Note: the PDK is modified. The flow below ran on ASAP7 with modified .lib files, in which the cells' delays, pin capacitances and power were randomly rescaled. The results are therefore not those of the original ASAP7. The other PDK files (.lef, .gds, wire RC) are unchanged.

**src/rtl/wb_syscon_ctrl.sv**
```systemverilog
// Wishbone system controller: synchronised, stretched reset plus software reset, tick divider and cycle stamp.
// Define WB_SYSCON_WDT_EN to build in the watchdog.
module wb_syscon_ctrl #(
    parameter int unsigned SYNC_STAGES = 2,
    parameter int unsigned RST_CYCLES  = 4,
    parameter int unsigned DIV_WIDTH   = 8,
    parameter int unsigned WDT_WIDTH   = 16,
    parameter int unsigned STAMP_WIDTH = 32
) (
    input  logic                   clk,
    input  logic                   rst,
    input  logic                   sw_rst_req,
    input  logic [DIV_WIDTH-1:0]   div_ratio,
    input  logic                   wdt_kick,
    input  logic [WDT_WIDTH-1:0]   wdt_limit,
    output logic                   wb_rst_o,
    output logic                   rst_done_o,
    output logic                   tick_o,
    output logic [STAMP_WIDTH-1:0] cycle_cnt_o,
    output logic [1:0]             rst_cause_o
);

    localparam int unsigned       HOLD_W    = (RST_CYCLES > 1) ? $clog2(RST_CYCLES) : 1;
    localparam logic [HOLD_W-1:0] HOLD_LOAD = HOLD_W'(RST_CYCLES - 1);
    localparam logic [1:0]        CAUSE_EXT = 2'b01;
    localparam logic [1:0]        CAUSE_SW  = 2'b10;
    localparam logic [1:0]        CAUSE_WDT = 2'b11;

    typedef enum logic [1:0] {
        ST_SYNC,
        ST_HOLD,
        ST_RUN
    } state_t;

    state_t                 state_q, state_d;
    logic [SYNC_STAGES-1:0] sync_q, sync_d;
    logic [HOLD_W-1:0]      hold_q, hold_d;
    logic [DIV_WIDTH-1:0]   div_cnt_q, div_cnt_d;
    logic [STAMP_WIDTH-1:0] stamp_q, stamp_d;
    logic [1:0]             cause_q, cause_d;
    logic                   run_stay;
    logic                   tick;
    logic                   wdt_expire;

`ifdef WB_SYSCON_WDT_EN
    logic [WDT_WIDTH-1:0] wdt_q, wdt_d;

    assign wdt_expire = (state_q == ST_RUN) && (wdt_limit != '0) && !wdt_kick && (wdt_q == wdt_limit);

    always_comb begin
        wdt_d = '0;
        if (run_stay) begin
            wdt_d = wdt_kick ? '0 : wdt_q + WDT_WIDTH'(1);
        end
    end

    always_ff @(posedge clk or negedge rst) begin
        if (!rst) begin
            wdt_q <= '0;
        end else begin
            wdt_q <= wdt_d;
        end
    end
`else
    logic unused_wdt;

    assign wdt_expire = 1'b0;
    assign unused_wdt = ^{wdt_kick, wdt_limit};
`endif

    always_comb begin
        sync_d  = {sync_q[SYNC_STAGES-2:0], 1'b1};
        state_d = state_q;
        hold_d  = hold_q;
        cause_d = cause_q;
        case (state_q)
            // HOLD is entered on the same edge the last stage captures 1, so the
            // release lands SYNC_STAGES+RST_CYCLES edges after rst rises.
            ST_SYNC: begin
                if (sync_d[SYNC_STAGES-1]) begin
                    state_d = ST_HOLD;
                    hold_d  = HOLD_LOAD;
                end
            end
            ST_HOLD: begin
                if (sw_rst_req) begin
                    hold_d  = HOLD_LOAD;
                    cause_d = CAUSE_SW;
                end else if (hold_q == '0) begin
                    state_d = ST_RUN;
                end else begin
                    hold_d = hold_q - HOLD_W'(1);
                end
            end
            ST_RUN: begin
                if (sw_rst_req) begin
                    state_d = ST_HOLD;
                    hold_d  = HOLD_LOAD;
                    cause_d = CAUSE_SW;
                end else if (wdt_expire) begin
                    state_d = ST_HOLD;
                    hold_d  = HOLD_LOAD;
                    cause_d = CAUSE_WDT;
                end
            end
            default: begin
                state_d = ST_SYNC;
            end
        endcase

        run_stay  = (state_q == ST_RUN) && (state_d == ST_RUN);
        tick      = (state_q == ST_RUN) && (div_cnt_q >= div_ratio);
        div_cnt_d = (run_stay && !tick) ? div_cnt_q + DIV_WIDTH'(1) : '0;

        stamp_d = stamp_q;
        if (run_stay) begin
            stamp_d = stamp_q + STAMP_WIDTH'(1);
        end else if (state_q == ST_RUN) begin
            stamp_d = '0;
        end
    end

    always_ff @(posedge clk or negedge rst) begin
        if (!rst) begin
            state_q   <= ST_SYNC;
            sync_q    <= '0;
            hold_q    <= '0;
            div_cnt_q <= '0;
            stamp_q   <= '0;
            cause_q   <= CAUSE_EXT;
        end else begin
            state_q   <= state_d;
            sync_q    <= sync_d;
            hold_q    <= hold_d;
            div_cnt_q <= div_cnt_d;
            stamp_q   <= stamp_d;
            cause_q   <= cause_d;
        end
    end

    assign rst_done_o  = (state_q == ST_RUN) && sync_q[SYNC_STAGES-1];
    assign wb_rst_o    = !rst_done_o;
    assign tick_o      = tick;
    assign cycle_cnt_o = stamp_q;
    assign rst_cause_o = cause_q;

endmodule

```
**config.mk**
```make
export PLATFORM = asap7
export DESIGN_NAME = wb_syscon_ctrl
export DESIGN_NICKNAME = d
export VERILOG_FILES = /design/src/rtl/wb_syscon_ctrl.sv
export SDC_FILE = /design/constraint.sdc
export NUM_CORES = 1
export LEC_CHECK = 0
export ABC_CLOCK_PERIOD_IN_PS = 290
export BUFFER_PORTS_ARGS = -buffer_cell BUFx2_ASAP7_75t_R
export CORE_MARGIN = 1
export CORE_UTILIZATION = 35
export CORNER = TC
export CTS_BUF_LIST = BUFx2_ASAP7_75t_R
export CTS_CLUSTER_DIAMETER = 40
export DETAILED_ROUTE_END_ITERATION = 6
export GPL_TIMING_DRIVEN = 0
export PLACE_DENSITY = 0.54
export SYNTH_ARGS = -nofsm -noshare
export SYNTH_HDL_FRONTEND = slang
export SYNTH_SLANG_ARGS = --single-unit
export TC_NLDM_LIB_FILES = /design/modified/asap7sc7p5t_AO_RVT_TT_nldm_211120.lib /design/modified/asap7sc7p5t_INVBUF_RVT_TT_nldm_220122.lib /design/modified/asap7sc7p5t_OA_RVT_TT_nldm_211120.lib /design/modified/asap7sc7p5t_SIMPLE_RVT_TT_nldm_211120.lib /design/modified/asap7sc7p5t_SEQ_RVT_TT_nldm_220123.lib
export TNS_END_PERCENT = 5
```
**constraint.sdc**
```tcl
# times in ps, capacitances in fF
create_clock -name clk -period 290 [get_ports clk]
set_input_delay 29 -clock clk [delete_from_list [all_inputs] [get_ports clk]]
set_output_delay 29 -clock clk [all_outputs]
set_load 0.5 [all_outputs]
```
**asap7_excerpts/config.mk**
```make
# Some lines of asap7/config.mk
# The design's config.mk overrides what is set with ?=.
export DONT_USE_CELLS          = *x1p*_ASAP7* *xp*_ASAP7*
export DONT_USE_CELLS          += SDF* ICG*
export PLACE_DENSITY ?= 0.60
export MIN_ROUTING_LAYER       ?= M2
export MIN_CLK_ROUTING_LAYER   ?= M4
export MAX_ROUTING_LAYER       ?= M7
```
**asap7_excerpts/tech.lef**
```lef
# Some lines of asap7/lef/asap7_tech_1x_201209.lef
LAYER M2
  TYPE ROUTING ;
  DIRECTION HORIZONTAL ;
  WIDTH 0.018 ;
  PITCH 0.045 0.036 ;
END M2
LAYER M3
  TYPE ROUTING ;
  DIRECTION VERTICAL ;
  PITCH 0.036 ;
  WIDTH 0.018 ;
END M3
LAYER M4
  TYPE ROUTING ;
  DIRECTION HORIZONTAL ;
  PITCH 0.048 ;
  WIDTH 0.024 ;
END M4
LAYER M5
  TYPE ROUTING ;
  DIRECTION VERTICAL ;
  PITCH 0.048 ;
  WIDTH 0.024 ;
END M5
LAYER M6
  TYPE ROUTING ;
  DIRECTION HORIZONTAL ;
  PITCH 0.064 ;
  WIDTH 0.032 ;
END M6
LAYER M7
  TYPE ROUTING ;
  DIRECTION VERTICAL ;
  PITCH 0.064 ;
  WIDTH 0.032 ;
  TYPE ROUTING ;
  DIRECTION VERTICAL ;
END M7
# Some lines of asap7/lef/asap7sc7p5t_28_R_1x_220121a.lef
SITE asap7sc7p5t
  CLASS CORE ;
  SIZE 0.054 BY 0.270 ;
END asap7sc7p5t
```
**asap7_excerpts/setRC.tcl**
```tcl
# Some lines of asap7/setRC.tcl
# Resistance in kohm and capacitance in fF, per um of wire. Final timing uses extracted values instead.
set_layer_rc -layer M2 -resistance 4.62311E-02 -capacitance 1.84542E-01
set_layer_rc -layer M3 -resistance 3.63251E-02 -capacitance 1.53955E-01
set_layer_rc -layer M4 -resistance 2.03083E-02 -capacitance 1.89434E-01
set_layer_rc -layer M5 -resistance 1.93005E-02 -capacitance 1.71593E-01
set_layer_rc -layer M6 -resistance 1.18619E-02 -capacitance 1.76146E-01
set_layer_rc -layer M7 -resistance 1.25311E-02 -capacitance 1.47030E-01
set_wire_rc -signal -resistance 3.23151E-02 -capacitance 1.73323E-01
set_wire_rc -clock -resistance 5.13971E-02 -capacitance 1.44549E-01
```
**asap7_excerpts/modified/cells.lib**
```liberty
/* modified .lib: these are not the original PDK's values */
/* Excerpt of the modified library that the flow read. Cells: for some kinds of gate, the type with
   the most total area after synthesis of run 1. It also covers part of the worst setup path after
   synthesis of run 1. Delay tables are given for some arcs of that path, cut to the rows and
   columns near its slews and loads. Where several tables fit an arc's edges, the slowest sets its
   delay; tables that set no delay on this path are left out. The other tables are samples, cut to
   their first index points. All files have the units and conditions of the first. Other cells,
   attributes and tables are omitted. */
/* /design/modified/asap7sc7p5t_AO_RVT_TT_nldm_211120.lib (modified) */
library (asap7sc7p5t_AO_RVT_TT_nldm_211120) {
  delay_model : table_lookup;
  capacitive_load_unit (1,ff);
  leakage_power_unit : "1pW";
  time_unit : "1ps";
  voltage_unit : "1V";
  nom_voltage : 0.7;
  lu_table_template (delay_template_7x7_x1) {
    variable_1 : input_net_transition;
    variable_2 : total_output_net_capacitance;
  }
  cell (AO21x1_ASAP7_75t_R) {
    area : 0.08748;
    leakage_power () {
      value : 137.106;
    }
    pin (Y) {
      direction : output;
      function : "(A1 * A2) + (B)";
      max_capacitance : 46.08;
      timing () {
        related_pin : "A1";
        timing_sense : positive_unate;
        timing_type : combinational;
        cell_rise (delay_template_7x7_x1) {
          index_1 ("5, 10");
          index_2 ("0.72, 1.44");
          values ( \
            "13.2945, 15.9039", \
            "14.1779, 16.786" \
          );
        }
      }
    }
    pin (A1) {
      direction : input;
      capacitance : 0.617188;
    }
    pin (A2) {
      direction : input;
      capacitance : 0.632722;
    }
    pin (B) {
      direction : input;
      capacitance : 0.633518;
    }
  }
}
/* /design/modified/asap7sc7p5t_INVBUF_RVT_TT_nldm_220122.lib (modified) */
library (asap7sc7p5t_INVBUF_RVT_TT_nldm_211120) {
  lu_table_template (delay_template_7x7_x1) {
    variable_1 : input_net_transition;
    variable_2 : total_output_net_capacitance;
  }
  cell (BUFx2_ASAP7_75t_R) {
    area : 0.0729;
    leakage_power () {
      value : 169.168;
    }
    pin (Y) {
      direction : output;
      function : "A";
      max_capacitance : 92.16;
    }
    pin (A) {
      direction : input;
      capacitance : 0.411395;
    }
  }
  cell (BUFx3_ASAP7_75t_R) {
    area : 0.08748;
    pin (Y) {
      direction : output;
      function : "A";
      max_capacitance : 92.16;
      timing () {
        related_pin : "A";
        timing_sense : positive_unate;
        timing_type : combinational;
        cell_fall (delay_template_7x7_x1) {
          index_1 ("10, 20");
          index_2 ("2.88, 5.76, 11.52");
          values ( \
            "22.2117, 26.2695, 33.4759", \
            "26.1753, 30.2106, 37.2342" \
          );
        }
      }
    }
    pin (A) {
      direction : input;
      capacitance : 0.484784;
    }
  }
  cell (INVx1_ASAP7_75t_R) {
    area : 0.04374;
    leakage_power () {
      value : 33.2532;
    }
    pin (Y) {
      direction : output;
      function : "!A";
      max_capacitance : 46.08;
      timing () {
        related_pin : "A";
        timing_sense : negative_unate;
        timing_type : combinational;
        cell_rise (delay_template_7x7_x1) {
          index_1 ("5, 10");
          index_2 ("0.72, 1.44");
          values ( \
            "4.97315, 7.0857", \
            "6.26354, 8.36345" \
          );
        }
      }
    }
    pin (A) {
      direction : input;
      capacitance : 0.675722;
    }
  }
}
/* /design/modified/asap7sc7p5t_OA_RVT_TT_nldm_211120.lib (modified) */
library (asap7sc7p5t_OA_RVT_TT_nldm_211120) {
  lu_table_template (delay_template_7x7_x1) {
    variable_1 : input_net_transition;
    variable_2 : total_output_net_capacitance;
  }
  cell (OAI21x1_ASAP7_75t_R) {
    area : 0.11664;
    leakage_power () {
      value : 168.102;
    }
    pin (Y) {
      direction : output;
      function : "(!A1 * !A2) + (!B)";
      max_capacitance : 46.08;
      timing () {
        related_pin : "A1";
        timing_sense : negative_unate;
        timing_type : combinational;
        cell_rise (delay_template_7x7_x1) {
          index_1 ("5, 10");
          index_2 ("0.72, 1.44");
          values ( \
            "11.4681, 14.6314", \
            "13.1519, 16.347" \
          );
        }
      }
    }
    pin (A1) {
      direction : input;
      capacitance : 0.856548;
    }
    pin (A2) {
      direction : input;
      capacitance : 0.733423;
    }
    pin (B) {
      direction : input;
      capacitance : 0.963031;
    }
  }
}
/* /design/modified/asap7sc7p5t_SIMPLE_RVT_TT_nldm_211120.lib (modified) */
library (asap7sc7p5t_SIMPLE_RVT_TT_nldm_211120) {
  lu_table_template (delay_template_7x7_x1) {
    variable_1 : input_net_transition;
    variable_2 : total_output_net_capacitance;
  }
  power_lut_template (power_template_7x7_x1) {
    variable_1 : input_transition_time;
    variable_2 : total_output_net_capacitance;
  }
  cell (AND2x2_ASAP7_75t_R) {
    area : 0.08748;
    pin (Y) {
      direction : output;
      function : "(A * B)";
      max_capacitance : 92.16;
      timing () {
        related_pin : "B";
        timing_sense : positive_unate;
        timing_type : combinational;
        cell_rise (delay_template_7x7_x1) {
          index_1 ("5, 10");
          index_2 ("1.44, 2.88");
          values ( \
            "14.9283, 17.7098", \
            "16.2023, 18.9785" \
          );
        }
      }
    }
    pin (A) {
      direction : input;
      capacitance : 0.512326;
    }
    pin (B) {
      direction : input;
      capacitance : 0.557901;
    }
  }
  cell (AND3x1_ASAP7_75t_R) {
    area : 0.08748;
    leakage_power () {
      value : 66.5016;
    }
    pin (Y) {
      direction : output;
      function : "(A * B * C)";
      max_capacitance : 46.08;
      internal_power () {
        related_pin : "C";
        rise_power (power_template_7x7_x1) {
          index_1 ("5, 10");
          index_2 ("0.72, 1.44");
          values ( \
            "0.0701894, 0.0732511", \
            "0.0678812, 0.0708027" \
          );
        }
      }
    }
    pin (A) {
      direction : input;
      capacitance : 0.62514;
    }
    pin (B) {
      direction : input;
      capacitance : 0.586196;
    }
    pin (C) {
      direction : input;
      capacitance : 0.585427;
    }
  }
  cell (MAJx2_ASAP7_75t_R) {
    area : 0.13122;
    leakage_power () {
      value : 167.145;
    }
    pin (Y) {
      direction : output;
      function : "(A * B) + (A * C) + (B * C)";
      max_capacitance : 92.16;
      timing () {
        related_pin : "A";
        timing_sense : positive_unate;
        timing_type : combinational;
        cell_rise (delay_template_7x7_x1) {
          index_1 ("5, 10");
          index_2 ("1.44, 2.88, 5.76");
          values ( \
            "23.1149, 27.2166, 34.1809", \
            "24.6884, 28.7819, 35.7458" \
          );
        }
      }
    }
    pin (A) {
      direction : input;
      capacitance : 0.53188;
    }
    pin (B) {
      direction : input;
      capacitance : 1.00366;
    }
    pin (C) {
      direction : input;
      capacitance : 0.853519;
    }
  }
  cell (NAND2x1_ASAP7_75t_R) {
    area : 0.08748;
    leakage_power () {
      value : 87.5861;
    }
    pin (Y) {
      direction : output;
      function : "(!A) + (!B)";
      max_capacitance : 46.08;
      timing () {
        related_pin : "A";
        timing_sense : negative_unate;
        timing_type : combinational;
        cell_rise (delay_template_7x7_x1) {
          index_1 ("5, 10");
          index_2 ("0.72, 1.44, 2.88");
          values ( \
            "8.71676, 11.2067, 16.0632", \
            "10.1577, 12.7294, 17.5696" \
          );
        }
      }
    }
    pin (A) {
      direction : input;
      capacitance : 0.861459;
    }
    pin (B) {
      direction : input;
      capacitance : 0.861588;
    }
  }
  cell (NOR2x1_ASAP7_75t_R) {
    area : 0.08748;
    leakage_power () {
      value : 80.4215;
    }
    pin (Y) {
      direction : output;
      function : "(!A * !B)";
      max_capacitance : 46.08;
      timing () {
        related_pin : "A";
        timing_sense : negative_unate;
        timing_type : combinational;
        cell_rise (delay_template_7x7_x1) {
          index_1 ("5, 10");
          index_2 ("0.72, 1.44");
          values ( \
            "10.8255, 14.098", \
            "12.5793, 15.8777" \
          );
        }
      }
    }
    pin (A) {
      direction : input;
      capacitance : 0.901224;
    }
    pin (B) {
      direction : input;
      capacitance : 0.915462;
    }
  }
  cell (OR3x1_ASAP7_75t_R) {
    area : 0.08748;
    leakage_power () {
      value : 99.7744;
    }
    pin (Y) {
      direction : output;
      function : "(A) + (B) + (C)";
      max_capacitance : 46.08;
      timing () {
        related_pin : "A";
        timing_sense : positive_unate;
        timing_type : combinational;
        cell_fall (delay_template_7x7_x1) {
          index_1 ("10, 20, 40");
          index_2 ("1.44, 2.88");
          values ( \
            "28.8622, 34.4872", \
            "31.5808, 37.1989", \
            "36.8564, 42.5352" \
          );
        }
      }
      internal_power () {
        related_pin : "C";
        rise_power (power_template_7x7_x1) {
          index_1 ("5, 10, 20");
          index_2 ("0.72, 1.44");
          values ( \
            "0.128476, 0.133851", \
            "0.123739, 0.129014", \
            "0.118809, 0.122933" \
          );
        }
      }
    }
    pin (A) {
      direction : input;
      capacitance : 0.591509;
    }
    pin (B) {
      direction : input;
      capacitance : 0.553062;
    }
    pin (C) {
      direction : input;
      capacitance : 0.553348;
    }
  }
  cell (OR4x1_ASAP7_75t_R) {
    area : 0.10206;
    pin (Y) {
      direction : output;
      function : "(A) + (B) + (C) + (D)";
      max_capacitance : 46.08;
      timing () {
        related_pin : "C";
        timing_sense : positive_unate;
        timing_type : combinational;
        cell_fall (delay_template_7x7_x1) {
          index_1 ("20, 40");
          index_2 ("0.72, 1.44, 2.88");
          values ( \
            "37.0915, 40.9731, 47.2326", \
            "40.7569, 44.6261, 50.8753" \
          );
        }
      }
    }
    pin (A) {
      direction : input;
      capacitance : 0.596175;
    }
    pin (B) {
      direction : input;
      capacitance : 0.551855;
    }
    pin (C) {
      direction : input;
      capacitance : 0.547777;
    }
    pin (D) {
      direction : input;
      capacitance : 0.567232;
    }
  }
  cell (TIEHIx1_ASAP7_75t_R) {
    area : 0.04374;
    leakage_power () {
      value : 0.640088;
    }
    pin (H) {
      direction : output;
      function : "1";
    }
  }
  cell (XNOR2x2_ASAP7_75t_R) {
    area : 0.16038;
    leakage_power () {
      value : 170.307;
    }
    pin (Y) {
      direction : output;
      function : "(A * B) + (!A * !B)";
      max_capacitance : 92.16;
      timing () {
        related_pin : "B";
        timing_sense : negative_unate;
        timing_type : combinational;
        when : "!A";
        cell_rise (delay_template_7x7_x1) {
          index_1 ("10, 20, 40");
          index_2 ("1.44, 2.88");
          values ( \
            "27.6558, 30.7066", \
            "30.4316, 33.5055", \
            "35.0322, 38.1032" \
          );
        }
      }
    }
    pin (A) {
      direction : input;
      capacitance : 0.943475;
    }
    pin (B) {
      direction : input;
      capacitance : 0.912138;
    }
  }
}
/* /design/modified/asap7sc7p5t_SEQ_RVT_TT_nldm_220123.lib (modified) */
library (asap7sc7p5t_SEQ_RVT_TT_nldm_220123) {
  lu_table_template (delay_template_7x7) {
    variable_1 : input_net_transition;
    variable_2 : total_output_net_capacitance;
  }
  power_lut_template (passive_power_template_7x1) {
    variable_1 : input_transition_time;
  }
  cell (DFFASRHQNx1_ASAP7_75t_R) {
    area : 0.37908;
    leakage_power () {
      value : 222.187;
    }
    pin (QN) {
      direction : output;
      function : "IQN";
      max_capacitance : 46.08;
      timing () {
        related_pin : "CLK";
        timing_sense : non_unate;
        timing_type : rising_edge;
        cell_fall (delay_template_7x7) {
          index_1 ("5, 10");
          index_2 ("0.72, 1.44, 2.88, 5.76");
          values ( \
            "34.0056, 37.7865, 43.6905, 52.4194", \
            "35.1181, 38.9076, 44.8145, 53.5434" \
          );
        }
      }
    }
    pin (CLK) {
      direction : input;
      capacitance : 0.407351;
      internal_power () {
        when : "(!D * !RESETN * !SETN * !QN)";
        rise_power (passive_power_template_7x1) {
          index_1 ("5, 10, 20");
          values ( \
            "0.304396, 0.301083, 0.29552" \
          );
        }
      }
    }
    pin (D) {
      direction : input;
      capacitance : 0.494278;
    }
    pin (RESETN) {
      direction : input;
      capacitance : 0.651015;
    }
    pin (SETN) {
      direction : input;
      capacitance : 0.949916;
    }
    ff (IQN,IQNN) {
      clear : "!SETN";
      clocked_on : "CLK";
      next_state : "!D";
      preset : "!RESETN";
    }
  }
}
```
(results with the modified .lib)
Use of the excerpt's cells after synthesis of run 1
instances and area
  library cell                   count  total area (sq um)
  DFFASRHQNx1                    48     18.196
  OR3x1                          26     2.274
  AND3x1                         24     2.100
  INVx1                          44     1.925
  XNOR2x2                        12     1.925
  AND2x2                         20     1.750
  OR4x1                          17     1.735
  OAI21x1                        9      1.050
  BUFx2                          12     0.875
  NAND2x1                        9      0.787
  AO21x1                         7      0.612
  NOR2x1                         7      0.612
  BUFx3                          3      0.262
  MAJx2                          1      0.131
  TIEHIx1                        1      0.044
  types not in the excerpt (19)  53     6.721
  total                          293    40.999

Cell delays on the worst setup path before layout of run 1
OpenSTA, ideal clock, no wires.

start of the path
  kind = reg2reg
  clock arrival at the launching flip-flop = 0.0 ps

arc by arc
  library cell  timing arc  edge in and out  slew at the input (ps)  fanout  load capacitance (fF)  cell delay (ps)  arrival at the output (ps)
  DFFASRHQNx1   CLK -> QN   rise -> fall     0.0                     4       2.60                   41.4             41.4
  OR4x1         C -> Y      fall -> fall     23.5                    1       0.55                   36.8             78.3
  OR3x1         C -> Y      fall -> fall     12.3                    1       0.48                   27.0             105.2
  BUFx3         A -> Y      fall -> fall     10.1                    10      5.41                   25.8             131.0
  BUFx3         A -> Y      fall -> fall     18.1                    10      7.17                   31.2             162.2
  OR3x1         A -> Y      fall -> fall     22.2                    3       2.21                   35.2             197.4
  XNOR2x2       B -> Y      fall -> rise     20.8                    1       0.56                   28.7             226.1
  AND2x2        B -> Y      rise -> rise     8.3                     1       0.49                   13.9             240.0

at the end point
  arrival = 240.0 ps
  data required time = 278.0 ps
  path slack = 38.0 ps

(results with the modified .lib)
==> reports/results.txt, run 1 <==
GPL Wtd Cong = 0.519
Combinational family with the most area after synthesis = simple AND/OR/NAND/NOR gates
Initial drt markers = 40
Pin count of the biggest net entering global routing = 49
Final TNS setup = 0 ps
Setup CP Type = register to register
Worst setup SP type = register
Via Count = 2,864
Die width = 12.8 microns
Count leader, synth = DFFASRHQNx1
Minimum clock period = 280 ps
# rows = 39
Syn avg cell area = 0.140 sq um
Total Die Area = 164 sq um
Slew of the pin with the lowest slew margin = 211 ps
DR WL/cell = 1.63 microns
Avg Vias per Cell = 6.04
Crit. End Element = register
#FFs+latches synth = 48
Post-synth top area share = 44.4%
RSZ-0062 raised after global routing = no
Top Metal Used = M5
Warnings from Yosys = 1
Final Core Density = 43.6%
H-tree Lvls = 2
Clk buf depth = 2
Setup violators final = 0
DRT M2 WL = 308 microns
Netlist cell types = 34
Antenna cells = 0
Max transition margin = 34.2%
TritonRoute pass-1 iters = 4
Final worst path period share = 96.5%
Worst endpoint required time = 337 ps
Crit path DAT = 327 ps
Root Buffer = BUFx2
Post-synthesis simple-gate area fraction = 27.8%
Cell Area, Synth = 41.0 sq um
Postcts setup bufs = 0
TritonCTS clock tree = built
Global-route wire length before repair = 1.26 mm
Synth area leaders = DFFASRHQNx1 44%, OR3x1 5.5%, AND3x1 5.1%
Remaining antenna violation count after routing = 0
Worst vdd ir = 2190 uV
Reg clk slew, reported paths = 43 ps
Fmax = 3570 MHz
Post-Place Setup Slack = 18.4 ps
XOR/XNOR Fraction of Synth Area = 7.11%
Initial Utilization = 36.2%
Cell count of the worst hold path = 3
Hold Crit Class = primary input to register
GRT overflow = 0
Main synth FF type = DFFASRHQNx1
Die H = 12.8 microns
Cells on worst reg2reg path = 7
Placed cells = 465
Status = finished clean
Clock Sinks = 48
Max Clock Skew = 5.18 ps
Area grow syn2layout = 20.3%
Adder-cell share of the synthesized area = 0.320%
Cells after synthesis = 293
Post-Layout Cell Count = 474
DR WL M4 = 55 microns
Async S/R FF share, synth = 100%
CP max FO = 10
Later-pin clock latency in the skew report = 59 ps
Detailed-route DRC error count = 0
Seq/Total Area, Yosys = 44.4%
Total CTS buffers = 5
Core Region = 113 sq um
Compound-Gate Fraction of Synth Area = 11.7%
Share of layout cells above drive strength 1 = 34.6%
Global Route Usage Sum = 5.90%
Power per cell area = 5820 nW/um^2
Final Hold Viols = 0
Post-synth top area cell = DFFASRHQNx1
WL M3 = 390 microns
Post-route setup slack = 10.1 ps
Flop2flop setup slack = 10 ps
# IOs = 65
Final #Nets = 423
Leak Pwr = 37.1 nW
Final HPWL DP = 584 microns
Vias in the first global route = 2,706
MaxCap Viol Count = 0
Top post-synthesis cells by count = 48 x DFFASRHQNx1, 44 x INVx1, 26 x OR3x1
Max Slew Vio Count = 0
Total wire length = 773 microns
IO buf count = 46
Hold WS = 4.40 ps
Post-cts resize count = 0
## layer usage
metal,vias to the layer above,track usage (%)
M1,1124,-
M2,1594,13.1
M3,116,12.2
M4,30,2.14
M5,0,1.33
M6,0,0
M7,-,0
## cell usage in the layout, fill, tap and decap left out, drive strengths merged, types with 3 or more instances in the layout
cell,instances
NOR2,7
OA21,10
XOR2,4
OAI21,9
OR5,3
OR3,26
DFFASRHQN,48
OR2,10
INV,47
AND3,24
AO21,7
OR4,18
AND4,3
TIEHI,49
AOI21,3
XNOR2,14
BUF,70
AND2,20
NOR3,3
NAND2,9
## metrics by stage
step / area (sq um) / power [mW]
final: 49.3 / 0.287
after global routing: 49.3 / 0.301
after CTS: 49.3 / 0.290
after detailed placement: 48.7 / 0.219
after global placement: 48.7 / 0.218
after floorplan: 43.1 / 0.206
## final timing paths
kind                                startpoint              end
worst max-delay path            cycle_cnt_o[2]  cycle_cnt_o[14]
worst min-delay path                sw_rst_req   rst_cause_o[0]
worst max register to register  cycle_cnt_o[2]  cycle_cnt_o[14]
worst min register to register       sync_q[0]        sync_q[1]
max in group asynchronous                  rst   rst_cause_o[0]
min in group asynchronous                  rst  cycle_cnt_o[26]
## where the power goes
group | internal [mW] | total [mW] | leakage, nW | switching [mW]
logic | 0.0233 | 0.0607 | 31.1 | 0.0374
registers | 0.145 | 0.152 | 5.42 | 0.00714
clock network | 0.0163 | 0.0740 | 0.506 | 0.0577
## worst max-delay path, stage by stage (launching register included)
cell	delay [ps]
DFFASRHQNx1	53
OR4x1	39
OR3x1	27
BUFx3	28
BUFx3	37
OR3x1	39
XNOR2x2	30
AND2x2	14
## final cells by class
type | count | area, sq um
multi-input cells | 182 | 19.3
clock inverters | 3 | 0.160
well taps | 78 | 2.27
flip-flops and latches | 48 | 18.2
clock buffers | 5 | 0.365
inverters | 44 | 1.92
fillers | 652 | 63.8
plain buffers | 18 | 1.57
repair buffers | 47 | 3.43
tie cells | 49 | 2.14
## timing repair
item / in CTS / in global routing
hold endpoints to repair: 2 / 0
hold buffers: 1 / 0
setup endpoints to repair: 0 / 0
## cells by family (layout without fill, tap and decap cells)
logic type	Yosys count	after routing
AND/OR/NAND/NOR	123	123
buffers and inverters	62	117
flip-flops	48	48
AO/OA/AOI/OAI	40	40
XOR/XNOR	18	18
adder cells (fa/ha/maj)	1	1
other	1	49
## sequential cells by signal, indices dropped and copies added (netlist names)
name,cells
rst_cause_o,2
state_q,2
sync_q,2
cycle_cnt_o,32
div_cnt_q,8
hold_q,2
No activity file was read; power rests on OpenSTA's default activity.
==> run 2: changes to the inputs <==
--- a/config.mk
+++ b/config.mk
@@ -8,13 +8,13 @@
 export ABC_CLOCK_PERIOD_IN_PS = 290
 export BUFFER_PORTS_ARGS = -buffer_cell BUFx2_ASAP7_75t_R
 export CORE_MARGIN = 1
-export CORE_UTILIZATION = 35
+export CORE_UTILIZATION = 55
 export CORNER = TC
 export CTS_BUF_LIST = BUFx2_ASAP7_75t_R
 export CTS_CLUSTER_DIAMETER = 40
 export DETAILED_ROUTE_END_ITERATION = 6
 export GPL_TIMING_DRIVEN = 0
-export PLACE_DENSITY = 0.54
+export PLACE_DENSITY = 0.79
 export SYNTH_ARGS = -nofsm -noshare
 export SYNTH_HDL_FRONTEND = slang
 export SYNTH_SLANG_ARGS = --single-unit
(results with the modified .lib)
==> run 2 against run 1 <==
Net effect: total power fell by 0.63%; non-clock buffer count unchanged; sequential power hardly changed; largest power group unchanged; worst hold slack better by 0.61 ps; final cell count down 3.4%; die area is 31% lower; clock power shrank 2%; highest routed layer unchanged; global-route usage grew 2.5 points; fmax rose by 1.4%; via count up 1.5%.
==> reports/results.txt, run 2 (synthesized netlist as in run 1, its figures left out) <==
Share of layout cells above drive strength 1 = 34.6%
Setup CP Type = register to register
TritonCTS clock tree = built
Final TNS setup = 0 ps
GR M2 Demand/Resource = 16.7%
GR Util M3 = 19.1%
Worst endpoint required time = 337 ps
Global Route Usage Sum = 8.44%
Die width = 10.6 microns
Reg-to-Reg End = cycle_cnt_o[14]
Vias in the first global route = 2,818
Clock Sinks = 48
Initial Utilization = 57.1%
Crit-path cells = OR4x1, OR3x1, BUFx3, BUFx3, OR3x1, XNOR2x2, AND2x2
Area grow syn2layout = 19.2%
Post-cts resize count = 0
Max reg flops = 32
Total Die Area = 113 sq um
Setup crit start = cycle_cnt_o[0]
Status = finished clean
Final Hold Viols = 0
Root Buffer = BUFx2
# rows = 31
RSZ-0062 raised after global routing = no
Fmax = 3620 MHz
Leak Pwr = 37.1 nW
Final HPWL DP = 558 microns
Core Region = 71.9 sq um
Postcts setup bufs = 0
M4 usage = 2.67%
Reg clk slew, reported paths = 42 ps
DR WL/cell = 1.60 microns
Flop2flop setup slack = 14 ps
H-tree Lvls = 2
GPL Wtd Cong = 0.536
Top Usage Layer GRT = M3
FF-to-FF Start = cycle_cnt_o[0]
Clk buf depth = 2
MaxCap Viol Count = 0
Via Count = 2,908
Global-route wire length before repair = 1.24 mm
Max Slew Vio Count = 0
CP max stage delay = 53 ps
TritonRoute pass-1 iters = 3
Crit path DAT = 323 ps
Later-pin clock latency in the skew report = 58 ps
Worst setup SP type = register
Setup violators final = 0
Total CTS buffers = 5
Slew of the pin with the lowest slew margin = 208 ps
IO buf count = 46
Crit-path slowest cell = DFFASRHQNx1
Power per cell area = 5840 nW/um^2
Hold WS = 5.01 ps
Cells on worst reg2reg path = 7
Commonest cells after routing, fill and taps aside = 64 x BUFx2, 49 x TIEHIx1, 48 x DFFASRHQNx1
Die H = 10.6 microns
Pin count of the biggest net entering global routing = 49
Detailed-route DRC error count = 0
Minimum clock period = 276 ps
GRT overflow = 0
Avg Vias per Cell = 6.35
Final worst path period share = 95.2%
Initial drt markers = 61
Antenna cells = 0
Max transition margin = 34.8%
Worst vdd ir = 2460 uV
CP max FO = 10
# IOs = 65
Final #Nets = 423
Hold Crit Class = primary input to register
Max Clock Skew = 5.38 ps
Worst setup path endpoint = cycle_cnt_o[14]
Remaining antenna violation count after routing = 0
Most common cell after layout, fill and taps aside = BUFx2
Total wire length = 735 microns
Crit. End Element = register
[run 2: cell counts in the layout (fill, tap and decap cells not counted)]
No cell type changed its count.
[run 2: worst max-delay path: cells and delay by family (launching register included)]
| family | cells | cell delay, ps |
|---|---|---|
| and+or+nand+nor | 4 | 117 |
| buffers and inverters | 2 | 64 |
| DFF | 1 | 53 |
| xor gates and xnor gates | 1 | 31 |
[run 2: timing repair]
action / in CTS / in global routing
endpoints found under the setup margin: 0 / 0
endpoints found under the hold margin: 2 / 0
hold buffers: 1 / 0
[run 2: worst min path at each step]
| stage | startpoint | to | cells past startpoint |
|---|---|---|---|
| floorplan | rst | rst_cause_o[0] | 0 |
| detailed placement | sync_q[0] | sync_q[1] | 1 |
| global route | sw_rst_req | rst_cause_o[0] | 3 |
| CTS | sw_rst_req | rst_cause_o[0] | 3 |
| global placement | rst_cause_o[0] | rst_cause_o[0] | 1 |
| finish | sw_rst_req | rst_cause_o[0] | 3 |
[run 2: power breakdown]
part	switching (mW)	internal (mW)
clock	0.0560	0.0162
sequential	0.00676	0.145
combinational	0.0377	0.0233
[run 2: cell type report]
class | count | area [sq um]
tap | 62 | 1.81
clock buffer | 5 | 0.365
timing repair buffer | 47 | 3.43
tie | 49 | 2.14
buffer | 18 | 1.57
sequential | 48 | 18.2
inverter | 44 | 1.92
multi-input combinational | 182 | 19.3
clock inverter | 3 | 0.160
fill | 421 | 23.0
[run 2: per-stage QoR]
stage	total power [mW]	instance area (sq um)	cells	setup slack (ps)	utilization (%)
after floorplan	0.206	43.1	341	38.0	-
after global placement	0.217	48.3	449	22.5	67.2
after detailed placement	0.218	48.3	449	22.3	67.2
after CTS	0.287	48.9	458	14.8	68.0
after global routing	0.297	48.9	458	6.85	68.0
final	0.285	48.9	458	13.8	68.0
[run 2: routing by layer]
metal,vias to the layer above,wire length (microns)
M1,1123,-
M2,1605,257
M3,148,392
M4,32,62
M5,0,22
M6,0,0
M7,-,0
==> run 3: changes to the inputs <==
--- a/config.mk
+++ b/config.mk
@@ -6,15 +6,15 @@
 export NUM_CORES = 1
 export LEC_CHECK = 0
 export ABC_CLOCK_PERIOD_IN_PS = 290
-export BUFFER_PORTS_ARGS = -buffer_cell BUFx2_ASAP7_75t_R
 export CORE_MARGIN = 1
 export CORE_UTILIZATION = 55
 export CORNER = TC
 export CTS_BUF_LIST = BUFx2_ASAP7_75t_R
 export CTS_CLUSTER_DIAMETER = 40
 export DETAILED_ROUTE_END_ITERATION = 6
+export DONT_BUFFER_PORTS = 1
 export GPL_TIMING_DRIVEN = 0
-export PLACE_DENSITY = 0.79
+export PLACE_DENSITY = 0.71
 export SYNTH_ARGS = -nofsm -noshare
 export SYNTH_HDL_FRONTEND = slang
 export SYNTH_SLANG_ARGS = --single-unit
(results with the modified .lib)
==> run 3 against run 2 <==
Net effect: critical path depth unchanged; final cell count shrank 10%; design area shrank 6.9%; wire length decreased by 1.5%; register-to-register slack about the same; clock power decreased by 5.0%; via count is 6.3% lower; die area is the same; first-iteration DRC count is 52% lower; sequential share of layout area is 2.7 points higher; sequential cell count unchanged; utilization fell by 4.7 points; critical endpoint unchanged; highest routed layer unchanged.
==> reports/results.txt, run 3 (synthesized netlist as in run 1, its figures left out) <==
Minimum clock period = 275 ps
Final HPWL DP = 538 microns
Cell count of the worst hold path = 3
Initial drt markers = 29
Core Region = 71.9 sq um
Initial Utilization = 57.1%
IO buf count = 0
Total CTS buffers = 5
Worst vdd ir = 1850 uV
Clk buf depth = 2
GPL Wtd Cong = 0.551
Root Buffer = BUFx2
Detailed-route DRC error count = 0
Remaining antenna violation count after routing = 0
Fmax = 3640 MHz
Final TNS setup = 0 ps
# IOs = 65
Global Route Usage Sum = 7.95%
Power per cell area = 6100 nW/um^2
RSZ-0062 raised after global routing = no
Final Hold Viols = 0
CTS hold repair buffers = 2
Setup violators final = 0
Setup CP Type = register to register
Total wire length = 724 microns
WL M3 = 380 microns
Top Metal Used = M5
Area grow syn2layout = 11.0%
Max Clock Skew = 5.90 ps
TritonRoute pass-1 iters = 3
Max Slew Vio Count = 0
Hold Crit Class = primary input to register
Vias in the first global route = 2,552
Slew of the pin with the lowest slew margin = 201 ps
Crit-path cells = OR4x1, OR3x1, BUFx3, BUFx3, OR3x1, XNOR2x2, AND2x2
Postcts setup bufs = 0
Later-pin clock latency in the skew report = 57 ps
CP max FO = 10
Max reg flops = 32
Commonest cells after routing, fill and taps aside = 49 x TIEHIx1, 48 x DFFASRHQNx1, 46 x INVx1
Most common cell after layout, fill and taps aside = TIEHIx1
Flop2flop setup slack = 15 ps
DR WL/cell = 1.76 microns
Leak Pwr = 30.2 nW
Antenna cells = 0
Global-route wire length before repair = 1.15 mm
Post-route setup slack = 15.0 ps
Crit-path slowest cell = DFFASRHQNx1
Post-Place Setup Slack = 21.4 ps
GRT overflow = 0
Crit. End Element = register
Die H = 10.6 microns
Worst setup SP type = register
Clock Sinks = 48
MaxCap Viol Count = 0
Total Die Area = 113 sq um
# rows = 31
Final #Nets = 378
Cells on worst reg2reg path = 7
Via Count = 2,724
Avg Vias per Cell = 6.61
Worst endpoint required time = 337 ps
Reg clk slew, reported paths = 40 ps
FILL cells = 412
Final Total Pwr = 0.277 mW
CP max stage delay = 51 ps
Die width = 10.6 microns
H-tree Lvls = 2
Status = finished clean
Final worst path period share = 94.8%
Post-cts resize count = 0
TritonCTS clock tree = built
Share of layout cells above drive strength 1 = 25.7%
Crit path DAT = 322 ps
DRT M2 WL = 248 microns
Pin count of the biggest net entering global routing = 49
Max transition margin = 37.1%
DR WL M4 = 68 microns
==> run 3: report_power, final <==
part	switching (mW)	total [mW]	leakage, nW	internal [mW]
sequential	0.00707	0.152	5.42	0.145
clock	0.0532	0.0686	0.456	0.0154
combinational	0.0355	0.0564	24.3	0.0209
total	0.0958	0.277	30.2	0.182
==> run 3: per-layer routing <==
layer	vias to the layer above	GRT usage [%]
M7	-	0
M1	1034	-
M2	1512	15.9
M4	35	3.17
M5	0	2.03
M6	0	0
M3	143	17.5
==> run 3: worst max-delay path: cells and delay by family, from the launching register on <==
| kind | cells | cell delay, ps |
|---|---|---|
| DFF | 1 | 51 |
| buffers and inverters | 2 | 63 |
| xor gates and xnor gates | 1 | 30 |
| and+or+nand+nor | 4 | 119 |
==> run 3: worst paths after layout <==
check	endpoint	from
min	rst_cause_o[0]	sw_rst_req
max	cycle_cnt_o[14]	cycle_cnt_o[2]
max in group asynchronous	rst_cause_o[0]	rst
min reg2reg	sync_q[1]	sync_q[0]
max reg2reg	cycle_cnt_o[14]	cycle_cnt_o[2]
min in group asynchronous	cycle_cnt_o[23]	rst
==> run 3: stage by stage <==
step / hold WS (ps) / utilization [%] / std cells / cell area (sq um)
2_1_floorplan: 11.7 / - / 341 / 43.1
3_3_place_gp: 16.2 / 62.5 / 403 / 44.9
3_5_place_dp: 16.2 / 62.5 / 403 / 44.9
4_1_cts: 5.51 / 63.3 / 412 / 45.5
5_1_grt: 3.74 / 63.3 / 412 / 45.5
6_report: 6.23 / 63.3 / 412 / 45.5
==> run 3: area by class of cell <==
| cell class | count | area [sq um] | share of cell area, % |
|---|---|---|---|
| plain buffers | 18 | 1.57 | 3.46 |
| multi-input cells | 182 | 19.3 | 42.3 |
| inverters | 44 | 1.92 | 4.23 |
| well taps | 62 | 1.81 | 3.97 |
| clock inverters | 2 | 0.0875 | 0.192 |
| clock buffers | 5 | 0.365 | 0.801 |
| repair buffers | 2 | 0.146 | 0.320 |
| flip-flops and latches | 48 | 18.2 | 40.0 |
| tie cells | 49 | 2.14 | 4.71 |
